<file path="src/rtl/seq_detector_param.sv">
// seq_detector_param
//   Serial bit-pattern detector with a runtime-programmable pattern of
//   1..MAX_LEN bits. Each accepted bit is shifted into a history register,
//   and the last len bits are compared against the active pattern. A match
//   gives a registered one-cycle pulse and bumps a saturating counter.
//   Overlapping or non-overlapping detection is selectable.
//
// Ports
//   clk          rising-edge clock
//   rst          synchronous active-high reset
//   in_valid     in_bit is accepted on this edge
//   in_bit       serial data bit
//   cfg_load     latch cfg_* and clear history (has priority over in_valid)
//   cfg_pattern  new pattern, LSB-aligned; bit [len-1] is the first bit received
//   cfg_len      new pattern length
//   cfg_overlap  1 = overlapping detection, 0 = non-overlapping
//   cnt_clr      clear match counter (a hit on the same edge gives 1)
//   match        registered one-cycle match pulse
//   match_count  saturating match count
//   cfg_err      active length is 0 or above MAX_LEN; detector disabled
//
// Handshake: in_valid is a qualifier only. There is no back-pressure, and
//   one bit may be accepted every cycle.
module seq_detector_param #(
  parameter int                 MAX_LEN     = 8,
  parameter int                 CNT_W       = 8,
  parameter logic [MAX_LEN-1:0] DEF_PATTERN = 8'b0000_1011,
  parameter int                 DEF_LEN     = 4,
  parameter bit                 DEF_OVERLAP = 1'b1,
  localparam int                LW          = $clog2(MAX_LEN + 1)
) (
  input  logic               clk,
  input  logic               rst,
  input  logic               in_valid,
  input  logic               in_bit,
  input  logic               cfg_load,
  input  logic [MAX_LEN-1:0] cfg_pattern,
  input  logic [LW-1:0]      cfg_len,
  input  logic               cfg_overlap,
  input  logic               cnt_clr,
  output logic               match,
  output logic [CNT_W-1:0]   match_count,
  output logic               cfg_err
);

  localparam bit DEF_ERR = (DEF_LEN == 0) || (DEF_LEN > MAX_LEN);

  // state registers
  logic [MAX_LEN-1:0] hist_q, hist_d;
  logic [LW-1:0]      fill_q, fill_d;
  logic [MAX_LEN-1:0] pat_q, pat_d;
  logic [LW-1:0]      len_q, len_d;
  logic               ovl_q, ovl_d;
  logic               match_q, match_d;
  logic [CNT_W-1:0]   cnt_q, cnt_d;
  logic               err_q, err_d;

  // datapath helpers
  logic [MAX_LEN-1:0] hist_sh;
  logic [LW-1:0]      fill_inc;
  logic [MAX_LEN-1:0] mask;
  logic               accept;
  logic               hit;

  // state register
  always_ff @(posedge clk) begin
    if (rst) begin
      hist_q  <= '0;
      fill_q  <= '0;
      pat_q   <= DEF_PATTERN;
      len_q   <= LW'(DEF_LEN);
      ovl_q   <= DEF_OVERLAP;
      match_q <= 1'b0;
      cnt_q   <= '0;
      err_q   <= DEF_ERR;
    end else begin
      hist_q  <= hist_d;
      fill_q  <= fill_d;
      pat_q   <= pat_d;
      len_q   <= len_d;
      ovl_q   <= ovl_d;
      match_q <= match_d;
      cnt_q   <= cnt_d;
      err_q   <= err_d;
    end
  end

  // match evaluation on the would-be next history
  always_comb begin
    hist_sh  = {hist_q[MAX_LEN-2:0], in_bit};
    fill_inc = (fill_q == LW'(MAX_LEN)) ? fill_q : fill_q + LW'(1);
    for (int i = 0; i < MAX_LEN; i++) begin
      mask[i] = (i < int'(len_q));
    end
    accept = in_valid && !cfg_load;
    hit    = accept && !err_q && (fill_inc >= len_q) &&
             (((hist_sh ^ pat_q) & mask) == '0);
  end

  // next-state logic
  always_comb begin
    hist_d  = hist_q;
    fill_d  = fill_q;
    pat_d   = pat_q;
    len_d   = len_q;
    ovl_d   = ovl_q;
    match_d = 1'b0;
    err_d   = err_q;
    cnt_d   = cnt_q;

    if (cfg_load) begin
      // A bit presented on the load edge is dropped; history restarts empty.
      pat_d  = cfg_pattern;
      len_d  = cfg_len;
      ovl_d  = cfg_overlap;
      hist_d = '0;
      fill_d = '0;
      err_d  = (cfg_len == '0) || (int'(cfg_len) > MAX_LEN);
    end else if (in_valid) begin
      hist_d  = hist_sh;
      match_d = hit;
      // Non-overlap: forget the matched bits so the next hit needs len new ones.
      fill_d  = (hit && !ovl_q) ? '0 : fill_inc;
    end

    if (cnt_clr) begin
      cnt_d = hit ? CNT_W'(1) : '0;
    end else if (hit && (cnt_q != {CNT_W{1'b1}})) begin
      cnt_d = cnt_q + CNT_W'(1);
    end
  end

  // outputs
  always_comb begin
    match       = match_q;
    match_count = cnt_q;
    cfg_err     = err_q;
  end

endmodule

</file>
<file path="config.mk">
export PLATFORM = asap7
export DESIGN_NAME = seq_detector_param
export DESIGN_NICKNAME = d
export VERILOG_FILES = /design/src/rtl/seq_detector_param.sv
export SDC_FILE = /design/constraint.sdc
export NUM_CORES = 1
export LEC_CHECK = 0
export BUFFER_PORTS_ARGS = -buffer_cell BUFx4_ASAP7_75t_R
export CAP_MARGIN = 0
export CORE_ASPECT_RATIO = 2
export CORE_MARGIN = 1
export CORE_UTILIZATION = 60
export CORNER = TC
export CTS_BUF_LIST = BUFx8_ASAP7_75t_R
export CTS_CLUSTER_DIAMETER = 10
export CTS_CLUSTER_SIZE = 25
export DETAILED_ROUTE_END_ITERATION = 10
export HOLD_SLACK_MARGIN = 8.0
export PLACE_DENSITY = 0.95
export REMOVE_ABC_BUFFERS = 1
export SYNTH_ARGS = -nofsm -noshare
export SYNTH_HDL_FRONTEND = slang
export SYNTH_SLANG_ARGS = --single-unit
</file>
<file path="constraint.sdc">
# times in ps, capacitances in fF
create_clock -name clk -period 400 [get_ports clk]
set_clock_uncertainty 20 [all_clocks]
set_input_delay 80 -clock clk [delete_from_list [all_inputs] [get_ports clk]]
set_output_delay 80 -clock clk [all_outputs]
set_load 5 [all_outputs]
</file>
== Word level (Yosys, flattened, before mapping) ==
Cells that the tools add are included.
Cells by class
  add/sub/neg operators: 2
  magnitude comparators: 10
  eq/ne operators: 2
  muxes and demuxes: 5
  bitwise operators: 3
  reduce and logical (&&, ||, !) cells: 15
Operators with widths (number)
  $lt A3 B4 Y1 const A: 4
  $mux W8: 2
  $add A8 B1 Y8 const B: 1
  $and A8 B8 Y8: 1
  $logic_not A8 Y1: 1
  $lt A1 B4 Y1 const A: 2
  $lt A2 B4 Y1 const A: 2
  $mux W4: 2
  $ne A8 B8 Y1 const B: 1
  $xor A8 B8 Y8: 1
  $logic_and A1 B1 Y1: 6
  $add A4 B1 Y4 const B: 1
  $eq A4 B4 Y1 const B: 1
  $ge A4 B4 Y1: 1
  $gt A4 B4 Y1 const B: 1
  $logic_not A4 Y1: 1
  $logic_not A1 Y1: 3
  $reduce_or A3 Y1: 1
  $reduce_bool A2 Y1: 1
  $reduce_or A2 Y1: 1
  $logic_or A1 B1 Y1: 1
  $mux W1: 1
  $not A1 Y1: 1
Word-level totals
  register bits after elaboration: 34
  logic and storage cells: 45

== Longest topological paths before layout ==
Gate-level depths: netlist of run 1.
  word-level depth: 8
  mapped depth: 9
  mapped depth without buffers: 6

== Least setup slack after synthesis of run 1 ==
OpenSTA, ideal clock, no wires.
  path kind: register -> register
  start point: reg fill_q[1]
  end point: reg cnt_q[7] (netlist: match_count[7])
  library setup time: 20.0 ps
  arrival: 282.2 ps
  slack: 77.7 ps
  stages on the path, launching flop included: 10
  path buffers: 3
  period minus slack after synthesis: 322.3 ps
  cell sequence: DFFHQNx1 > BUFx6f > OR3x1 > BUFx6f > XNOR2x2 > AO211x2 > OA21x2 > BUFx3 > AND3x1 > OA21x2
Between the ends
  longest elaborated chain between the ends: 7
  elaborated cells on any way between the ends: 8
  classes of those cells: add/sub: 1; order compare: 1; eq/ne: 1; mux: 1; reduce/logical: 4
RTL lines
  start, declared: line 50  | logic [LW-1:0] fill_q, fill_d;
  start signal, assigned: line 78  | fill_q <= fill_d;
  $add A4 B1 Y4 or $eq A4 B4 Y1 (tied branches): line 91  | fill_inc = (fill_q == LW'(MAX_LEN)) ? fill_q : fill_q + LW'(1);
  $mux W4 (*): line 91
  $ge A4 B4 Y1 (*): line 96  | hit = accept && !err_q && (fill_inc >= len_q) &&
  $logic_and A1 B1 Y1 (*) (2 in series): line 96
  $logic_and A1 B1 Y1 (*): line 128  | end else if (hit && (cnt_q != {CNT_W{1'b1}})) begin
  $reduce_bool A2 Y1 (no line) (*)
  end signal, assigned: line 83  | cnt_q <= cnt_d;
  end, declared: line 55  | logic [CNT_W-1:0] cnt_q, cnt_d;
Every way passes the cells marked *; elsewhere a longest branch is shown, timed or not.
A chain may end at the register's enable or synchronous reset.

== Worst setup path after layout of run 1 ==
  start point: reg fill_q[2]
  end point: reg cnt_q[4] (netlist: match_count[4])
The elaborated chain is that of the path after synthesis.

==> summary.txt, run 1 <==
Route
  • Final routed DRC violation total: 0
  • Routed WL per cell: 1.53 um
  • Antenna viol nets, final: 0
  • DRT Wirelength: around 480 um
  • 1st-iter DRT viols: 63
  • Via density: 6.26
  • Via count: 1979
  • Drt pass-1 iters: 4

Clocking
  • CTS sink cnt: 34
  • Clock transition at the registers of the reported paths: 15 ps
  • CTS tree: done
  • Clock buffer count from CTS: 5
  • Post-CTS Resized: 0
  • CTS root buffer: BUFx8
  • Worst-skew pair later-pin latency: 47 ps
  • Setup Fix Bufs, Post-CTS: 0
  • H-Tree Depth: 2
  • Cts hold-fix bufs: 0
  • Deepest clock path buffer count: 2

Timing
  • Measured slew at the worst slew-check pin: 102 ps
  • Crit share post-route: 0.855
  • Max Slew Vio Count: 0
  • Final setup TNS: 0 ps
  • Final min period: 342 ps
  • Hold Fails Final Rpt: 0
  • Max Clk Rate: a little under 3000 MHz
  • Setup violators final: 0
  • Rel. slew slack: 0.681
  • RSZ-0062 raised after global routing: false

Logic synthesis
  • Area contributors post-synth: DFFHQNx1, OA211x2, NAND2x1
  • Syn Std Cell Area: 28.9 um^2
  • Primary FF master, synth: DFFHQNx1
  • Netlist cell types: 30
  • Seq/Total Area, Yosys: 0.343
  • Seq cells post-synth: 34
  • Synth Area per Inst: about 0.13 um^2
  • YS warnings: 1
  • Gate Count Post-Synth: roughly 220
  • Yosys top cell by area: DFFHQNx1
  • Async SR Flop Fraction: 0
  • Synth top area share: 0.343

Worst setup path
  • CP Class: flip-flop to flip-flop
  • CP endpoint kind: flip-flop
  • CP Max Fanout: 9
  • CP required: 422 ps
  • Worst EP arrival: 365 ps
  • Worst Setup Start Kind: flip-flop

Die
  • Ports: 29
  • Core area: 47.2 um^2
  • DIE WIDTH: 6.91 um
  • Die H: 11.8 um
  • Die area: 81.7 um^2
  • Initial Util: 0.612
  • Std-Cell Rows: 36

GRT
  • Pin count of the biggest net entering global routing: 29
  • Global route total overflow: 0
  • GR Util All Layers: 0.0773
  • First-pass GRT wire length: 835 um
  • Vias in the first global route: ~1900

Final layout
  • ANT cells: 0
  • Area added between synthesis and finish: 17.6%
  • Ratio of cells with drive above 1 in the final layout: 0.414
  • Design Area, Final: approximately 34 um^2
  • Fin nets: 262
  • Most frequent cells in the layout: DFFHQNx1, BUFx4, INVx1
  • Most common cell after layout, fill and taps aside: DFFHQNx1

Pwr
  • P_sw: 0.0541 mW
  • Pleak: about 30 nW
  • Internal: 0.176 mW
  • Combinational Power Share: 0.150
  • Reg power frac: 0.476
  • Clock power frac: 0.374
  • Max VDD drop: 4.23 mV
  • Switch share: 0.235
  • PwrDens: 6760 nW/um^2

Flow run
  • Max-Cap Viols: 0

Worst hold path
  • Hold Path Class: flip-flop to flip-flop

Placed design
  • GPL Wtd Cong: between 0.5 and 0.6
  • I/O Buffers: 28
  • Placed inst area: ~33 um^2
  • DP HPWL: 379 um

Run status
  • Status: completed
==> worst max-delay path: stages, from the launching register on <==
cell	delay, ps
DFFHQNx1	67
OR3x1	61
XNOR2x2	42
AO211x2	31
OAI21x1	28
OR5x1	49
OA211x2	36
==> power by group through the flow <==
| stage | clock network [mW] | logic, mW | registers, mW |
|---|---|---|---|
| 4_1_cts | 0.0866 | 0.0344 | 0.110 |
| 3_3_place_gp | 0 | 0.0336 | 0.112 |
| 3_5_place_dp | 0 | 0.0343 | 0.112 |
| 5_1_grt | 0.0902 | 0.0359 | 0.110 |
| 2_1_floorplan | 0 | 0.0247 | 0.112 |
| 6_report | 0.0860 | 0.0345 | 0.110 |
==> layer usage <==
metal,wire length [um],track usage,part of all wire,vias up
M1,-,-,-,816
M2,167,0.145,0.35,1037
M3,261,0.175,0.54,108
M4,39,0.0265,0.081,18
M5,13,0.0270,0.027,0
M6,0,0,0,0
M7,0,0,0,-
==> synthesized netlist by cell type, types with 2 or more instances <==
library cell and number:
DFFHQNx1 34, INVx1 24, NAND2x1 24, OA211x2 19, AO21x1 11, OR2x2 10
OR3x1 10, BUFx2 9, XNOR2x2 9, AND2x2 8, AND3x1 8, AO31x2 7
NOR2x1 7, AO32x1 5, OAI21x1 5, AND4x1 3, BUFx6f 3, OR4x1 3
OR5x1 3, AOI21x1 2, AOI221x1 2, BUFx3 2, OA21x2 2, OA222x2 2
XOR2x2 2
==> logic make-up after synthesis <==
family	share of synthesized area
flops	0.343
buf+inv	0.0801
xor+xnor	0.0610
simple gates	0.255
compound gates	0.261
==> path summary, 6_finish.rpt <==
| kind | start | slack (ps) | cells past startpoint | end |
|---|---|---|---|---|
| setup / recovery | fill_q[2]$_SDFFE_PP0P_ | 58 | 6 | match_count[4]$_SDFFE_PP0P_ |
| hold / removal | match_count[5]$_SDFFE_PP0P_ | 37 | 1 | match_count[5]$_SDFFE_PP0P_ |
| setup reg to reg | fill_q[2]$_SDFFE_PP0P_ | 58 | 6 | match_count[4]$_SDFFE_PP0P_ |
| hold reg to reg | match_count[5]$_SDFFE_PP0P_ | 37 | 1 | match_count[5]$_SDFFE_PP0P_ |
==> layout make-up <==
cell class	instances	area (um^2)
clock buffers	6	1.05
clock inverters	2	0.102
fillers	226	13.2
inverters	24	1.05
multi-input cells	147	16.7
flip-flops and latches	34	9.91
well taps	72	2.10
repair buffers	31	3.12
==> state kept, by name, summed over array words and instances, names as in the netlist <==
| register | cells |
|---|---|
| match | 1 |
| ovl_q | 1 |
| match_count | 8 |
| pat_q | 8 |
| cfg_err | 1 |
| len_q | 4 |
| fill_q | 4 |
| hist_q | 7 |
==> stage by stage <==
| step | cells | util | total power, mW | hold WS, ps | worst slack [ps] |
|---|---|---|---|---|---|
| floorplan | 205 | - | 0.137 | 34.4 | 16.1 |
| global placement | 308 | 0.696 | 0.146 | 36.1 | 57.2 |
| detailed placement | 308 | 0.696 | 0.147 | 37.6 | 54.5 |
| CTS | 316 | 0.720 | 0.231 | 37.8 | 60.2 |
| global route | 316 | 0.720 | 0.236 | 39.9 | 54.0 |
| finish | 316 | 0.720 | 0.230 | 37.4 | 57.9 |
Note: power is estimated with default switching activity, not from simulation.
==> inputs of run 2 (changes only) <==
Settings changed: MAX_ROUTING_LAYER set to M5.
==> run 2 against run 1 <==
Net effect:
- clock-buffer cell count unchanged
- non-clock buffer count unchanged
- clock power about the same
- setup slack worse by 1.4 ps
- sequential cell count unchanged
- global-route usage up 2.3 points
- sequential power about the same
- hold slack worse by 0.15 ps
- maximum frequency down 0.39%
==> summary.txt, run 2 (same netlist as run 1, synthesis figures left out) <==
Worst setup path
  • CP peak stage delay: 67 ps (about the same)
  • CP endpoint kind: flip-flop
  • CP required: 421 ps (about the same)
  • Worst path cell trace: OR3x1 -> XNOR2x2 -> AO211x2 -> OAI21x1 -> OR5x1 -> OA211x2
  • Worst R2R Path Depth: 6 (unchanged)
  • Slowest cell on crit path: DFFHQNx1
  • CP Max Fanout: 9 (unchanged)
  • Flop-to-flop setup slack: 57 ps (about the same)
  • R2r endpoint: match_count[4]$_SDFFE_PP0P_
  • Critical R2R Launch: fill_q[2]$_SDFFE_PP0P_
  • Worst Setup Start Kind: flip-flop
  • Worst EP arrival: 365 ps (about the same)
  • CP Class: flip-flop to flip-flop

GRT
  • First-pass GRT wire length: 839 um (+0.48%)
  • Pin count of the biggest net entering global routing: 29 (unchanged)
  • Vias in the first global route: 1961 (+0.77%)
  • GR Util All Layers: 0.100 (+0.0232)
  • Global route total overflow: 0 (unchanged)

Final layout
  • Most common cell after layout, fill and taps aside: DFFHQNx1
  • Area added between synthesis and finish: 17.6% (unchanged)
  • Design Area, Final: 34.0 um^2 (unchanged)
  • Most frequent cells in the layout: DFFHQNx1, BUFx4, INVx1
  • Fill count: 221 (-2.2%)
  • Non-Filler Instances: 316 (unchanged)
  • ANT cells: 0 (unchanged)
  • Fin nets: 262 (unchanged)
  • Ratio of cells with drive above 1 in the final layout: 0.414 (unchanged)

Clocking
  • CTS root buffer: BUFx8
  • CTS sink cnt: 34 (unchanged)
  • H-Tree Depth: 2 (unchanged)
  • Cts hold-fix bufs: 0 (unchanged)
  • CTS tree: done
  • Clock buffer count from CTS: 5 (unchanged)
  • Deepest clock path buffer count: 2 (unchanged)
  • Worst-skew pair later-pin latency: 47 ps (about the same)
  • Setup Fix Bufs, Post-CTS: 0 (unchanged)
  • Clock transition at the registers of the reported paths: 14 ps (about the same)
  • Post-CTS Resized: 0 (unchanged)

Route
  • DRT Wirelength: 498 um (+3.3%)
  • Drt pass-1 iters: 3 (-1)
  • Routed WL per cell: 1.58 um (+3.3%)
  • Via count: 2014 (+1.8%)
  • Antenna viol nets, final: 0 (unchanged)
  • Via density: 6.37 (+1.8%)
  • Final routed DRC violation total: 0 (unchanged)
  • 1st-iter DRT viols: 62 (-1.6%)

Timing
  • Rel. slew slack: 0.678 (-0.00257)
  • Setup violators final: 0 (unchanged)
  • Max Clk Rate: 2910 MHz (-0.39%)
  • RSZ-0062 raised after global routing: false
  • Max Slew Vio Count: 0 (unchanged)
  • Measured slew at the worst slew-check pin: 103 ps (+0.822 ps)
  • Hold Fails Final Rpt: 0 (unchanged)
  • Final min period: 343 ps (+1.35 ps)
  • Crit share post-route: 0.859 (+0.00338)
  • Worst setup margin: 56.6 ps (-1.35 ps)
  • Final setup TNS: 0 ps (unchanged)

Pwr
  • Pleak: 29.5 nW (unchanged)
  • PwrDens: 6760 nW/um^2 (about the same)
  • Max VDD drop: 2.88 mV (-32%)
  • Pwr Total: 0.230 mW (about the same)

Placed design
  • Worst slack at placement: 54.4 ps (-0.133 ps)
  • Dpl cells: 308 (unchanged)
  • GPL Wtd Cong: 0.545 (+3.1%)
  • I/O Buffers: 28 (unchanged)
  • Placed inst area: 32.9 um^2 (unchanged)
  • DP HPWL: 379 um (about the same)

Die
  • Std-Cell Rows: 36 (unchanged)
  • Die H: 11.8 um (unchanged)
  • DIE WIDTH: 6.91 um (unchanged)
  • Die area: 81.7 um^2 (unchanged)
  • Ports: 29 (unchanged)
  • Core area: 47.2 um^2 (unchanged)
  • Initial Util: 0.612 (unchanged)

Worst hold path
  • Hold Crit Depth: 1 (unchanged)
  • Hold Crit Endpoint: match_count[5]$_SDFFE_PP0P_
  • Worst hold start: match_count[5]$_SDFFE_PP0P_
  • Hold Path Class: flip-flop to flip-flop

Flow run
  • Max-Cap Viols: 0 (unchanged)

Run status
  • Status: completed
[run 2: cell counts in the layout (fill, tap and decap cells not counted)]
Identical to the previous run, type by type.
[run 2: layout make-up]
type	count	area [um^2]	area share
timing repair buffer	31	3.12	0.0917
clock buffer	6	1.05	0.0308
multi-input combinational	147	16.7	0.491
tap	72	2.10	0.0617
clock inverter	2	0.102	0.00300
inverter	24	1.05	0.0308
sequential	34	9.91	0.291
[run 2: per-layer routing]
| metal | wire [um] | global-route usage | part of all wire |
|---|---|---|---|
| M7 | 0 | - | 0 |
| M6 | 0 | - | 0 |
| M5 | 11 | 0.0229 | 0.022 |
| M4 | 35 | 0.0230 | 0.070 |
| M3 | 274 | 0.179 | 0.55 |
| M2 | 176 | 0.146 | 0.35 |
[run 2: how the worst max path moves through the flow]
stage,startpoint,endpoint
final,fill_q[2]$_SDFFE_PP0P_,match_count[4]$_SDFFE_PP0P_
after global routing,len_q[2]$_SDFFE_PP1P_,match_count[4]$_SDFFE_PP0P_
after CTS,fill_q[2]$_SDFFE_PP0P_,match_count[4]$_SDFFE_PP0P_
after detailed placement,in_bit,match_count[7]$_SDFFE_PP0P_
after global placement,in_bit,match_count[4]$_SDFFE_PP0P_
after floorplan,cfg_load,match_count[4]$_SDFFE_PP0P_
[run 2: stage by stage]
stage	hold slack [ps]	util
2_1_floorplan	34.4	-
3_3_place_gp	36.2	0.696
3_5_place_dp	37.1	0.696
4_1_cts	37.9	0.720
5_1_grt	39.5	0.720
6_report	37.3	0.720
[run 2: critical path, delay by kind of cell, from the launching register on]
kind / cells / cell delay, ps
AO/OA/AOI/OAI: 3 / 96
XOR/XNOR: 1 / 42
flip-flops: 1 / 67
AND/OR/NAND/NOR: 2 / 111
[run 2: where the power goes]
part	total [mW]	switching [mW]	internal (mW)	leakage (nW)
sequential	0.110	0.00455	0.105	7.55
combinational	0.0346	0.0156	0.0190	20.5
clock	0.0860	0.0342	0.0518	1.51
total	0.230	0.0543	0.176	29.5
==> inputs of run 3 (changes only) <==
Settings changed: GPL_TIMING_DRIVEN set to 0, PLACE_DENSITY 0.95 to 0.84.
==> run 3 against run 2 <==
Net effect:
- die area unchanged
- sequential share of layout area up 0.23 points
- global-route usage down 0.27 points
- first-iteration DRC count up 16%
- cell area down 0.77%
- non-clock buffer count down 3
- register-to-register slack worse by 19 ps
- maximum frequency down 11%
- combinational power down 3%
- total power down 0.25%
- hold slack worse by 1.2 ps
- critical path depth up 1
==> summary.txt, run 3 (same netlist as run 1, synthesis figures left out) <==
Run status
  • Status: completed

Final layout
  • Area added between synthesis and finish: 16.7%
  • Area occupied by multi-input gates: 16.7 um^2 (unchanged)
  • Most frequent cells in the layout: DFFHQNx1, BUFx4, INVx1
  • Fill count: 250 (+13%)
  • Ratio of cells with drive above 1 in the final layout: 0.407 (-0.00730)
  • ANT cells: 0 (unchanged)
  • Fin nets: 259 (-1.1%)
  • Most common cell after layout, fill and taps aside: DFFHQNx1
  • Storage element area: 9.91 um^2 (unchanged)

Worst setup path
  • Worst path cell trace: BUFx4 -> INVx1 -> AND3x1 -> AND5x2 -> NAND2x2 -> OR5x1 -> OA211x2
  • CP endpoint kind: flip-flop
  • Cell family with the largest share of critical-path delay: simple AND/OR/NAND/NOR gates
  • CP Max Fanout: 29 (+20)
  • Worst Setup Start Kind: primary input
  • CP Class: primary input to flip-flop
  • Worst Path Buf+Inv: 2 (+2)
  • CP required: 421 ps (about the same)
  • Worst EP arrival: 405 ps (+40 ps)
  • Slowest cell on crit path: INVx1
  • CP peak stage delay: 99 ps (+32 ps)

Pwr
  • Pleak: 29.1 nW (-1.6%)
  • Reg power frac: 0.479 (+0.003)
  • P_sw: 0.0540 mW (-0.58%)
  • Clock power frac: 0.376 (+0.002)
  • Switch share: 0.235 (-0.000773)
  • PwrDens: 6800 nW/um^2 (+0.52%)
  • Max VDD drop: 2.97 mV (+3.0%)
  • Internal: 0.176 mW (-0.15%)
  • Combinational Power Share: 0.145 (-0.005)

Route
  • 1st-iter DRT viols: 72 (+16%)
  • Routed WL per cell: 1.51 um (-4.3%)
  • Wire length on M2: 177 um (+0.57%)
  • Drt pass-1 iters: 2 (-1)
  • M4 wire len: 26 um (-26%)
  • Final routed DRC violation total: 0 (unchanged)
  • Antenna viol nets, final: 0 (unchanged)
  • DRT Wirelength: 472 um (-5.2%)
  • Via count: 1967 (-2.3%)
  • Wire length on M3: 251 um (-8.4%)
  • Via density: 6.28 (-1.4%)
  • Top sig layer: M5

Clocking
  • Setup Fix Bufs, Post-CTS: 0 (unchanged)
  • Clock buffer count from CTS: 5 (unchanged)
  • H-Tree Depth: 2 (unchanged)
  • CTS root buffer: BUFx8
  • CTS tree: done
  • Worst-skew pair later-pin latency: 47 ps (about the same)
  • Clock transition at the registers of the reported paths: 13 ps (about the same)
  • Post-CTS Resized: 0 (unchanged)
  • Deepest clock path buffer count: 2 (unchanged)
  • CTS sink cnt: 34 (unchanged)
  • Cts hold-fix bufs: 0 (unchanged)

Die
  • DIE WIDTH: 6.91 um (unchanged)
  • Die H: 11.8 um (unchanged)
  • Ports: 29 (unchanged)
  • Core area: 47.2 um^2 (unchanged)
  • Die area: 81.7 um^2 (unchanged)
  • Initial Util: 0.612 (unchanged)
  • Std-Cell Rows: 36 (unchanged)

GRT
  • Pin count of the biggest net entering global routing: 30 (+3.4%)
  • Vias in the first global route: 1855 (-5.4%)
  • Global route total overflow: 0 (unchanged)
  • First-pass GRT wire length: 790 um (-5.8%)
  • GR Util All Layers: 0.0977 (-0.00275)

Placed design
  • DP HPWL: 364 um (-3.8%)
  • Worst slack at placement: -31.6 ps (-86.0 ps)
  • GPL Wtd Cong: 0.530 (-2.8%)
  • I/O Buffers: 28 (unchanged)

Timing
  • Worst hold slack: 36.1 ps (-1.16 ps)
  • Measured slew at the worst slew-check pin: 225 ps (+122 ps)
  • Hold Fails Final Rpt: 0 (unchanged)
  • Rel. slew slack: 0.298 (-0.380)
  • Final min period: 384 ps (+40.4 ps)
  • RSZ-0062 raised after global routing: false
  • Worst setup margin: 16.2 ps (-40.4 ps)
  • Setup violators final: 0 (unchanged)
  • Max Slew Vio Count: 0 (unchanged)
  • Crit share post-route: 0.960 (+0.101)
  • Max Clk Rate: 2610 MHz (-11%)

Worst hold path
  • Hold Path Class: flip-flop to flip-flop

Flow run
  • Max-Cap Viols: 0 (unchanged)
-- run 3: cell count changes in the layout (fill, tap and decap cells not counted), sizes merged --
cell,delta
BUF,-3
-- run 3: worst paths after layout --
check / startpoint / end / slack (ps) / cells past startpoint
worst min-delay path: match_count[5]$_SDFFE_PP0P_ / match_count[5]$_SDFFE_PP0P_ / 36 / 1
worst max register to register: fill_q[0]$_SDFFE_PP0P_ / match_count[4]$_SDFFE_PP0P_ / 37 / 6
worst max-delay path: cfg_load / match_count[4]$_SDFFE_PP0P_ / 16 / 7
worst min register to register: match_count[5]$_SDFFE_PP0P_ / match_count[5]$_SDFFE_PP0P_ / 36 / 1
-- run 3: worst register-to-register path, delay by kind of cell, from the launching register on --
family,cells,stage delay (ps)
xor+xnor,1,42
compound gates,3,96
flops,1,81
simple gates,2,119
-- run 3: power by group through the flow --
stage | sequential [mW] | clock (mW) | combinational [mW]
after global placement | 0.113 | 0 | 0.0329
after detailed placement | 0.113 | 0 | 0.0333
final | 0.110 | 0.0863 | 0.0334
after global routing | 0.110 | 0.0899 | 0.0348
after floorplan | 0.112 | 0 | 0.0247
after CTS | 0.110 | 0.0870 | 0.0334
-- run 3: per-layer routing --
layer,global-route usage,vias to the layer above
M6,-,0
M3,0.157,100
M1,-,810
M5,0.0316,0
M7,-,-
M2,0.157,1037
M4,0.0185,20
-- run 3: layout make-up --
| type | instances | area share |
|---|---|---|
| flip-flops and latches | 34 | 0.294 |
| multi-input cells | 147 | 0.494 |
| well taps | 72 | 0.0622 |
| clock buffers | 6 | 0.0311 |
| inverters | 24 | 0.0311 |
| repair buffers | 28 | 0.0846 |
| clock inverters | 2 | 0.00302 |
-- run 3: stage by stage --
| step | cells | power (mW) | instance area, um^2 | util | setup TNS [ps] |
|---|---|---|---|---|---|
| floorplan | 205 | 0.137 | 27.7 | - | 0 |
| CTS | 313 | 0.230 | 33.8 | 0.715 | 0 |
| global route | 313 | 0.235 | 33.8 | 0.715 | 0 |
| finish | 313 | 0.230 | 33.8 | 0.715 | 0 |
| global placement | 305 | 0.146 | 32.6 | 0.690 | -234 |
| detailed placement | 305 | 0.146 | 32.6 | 0.690 | -284 |
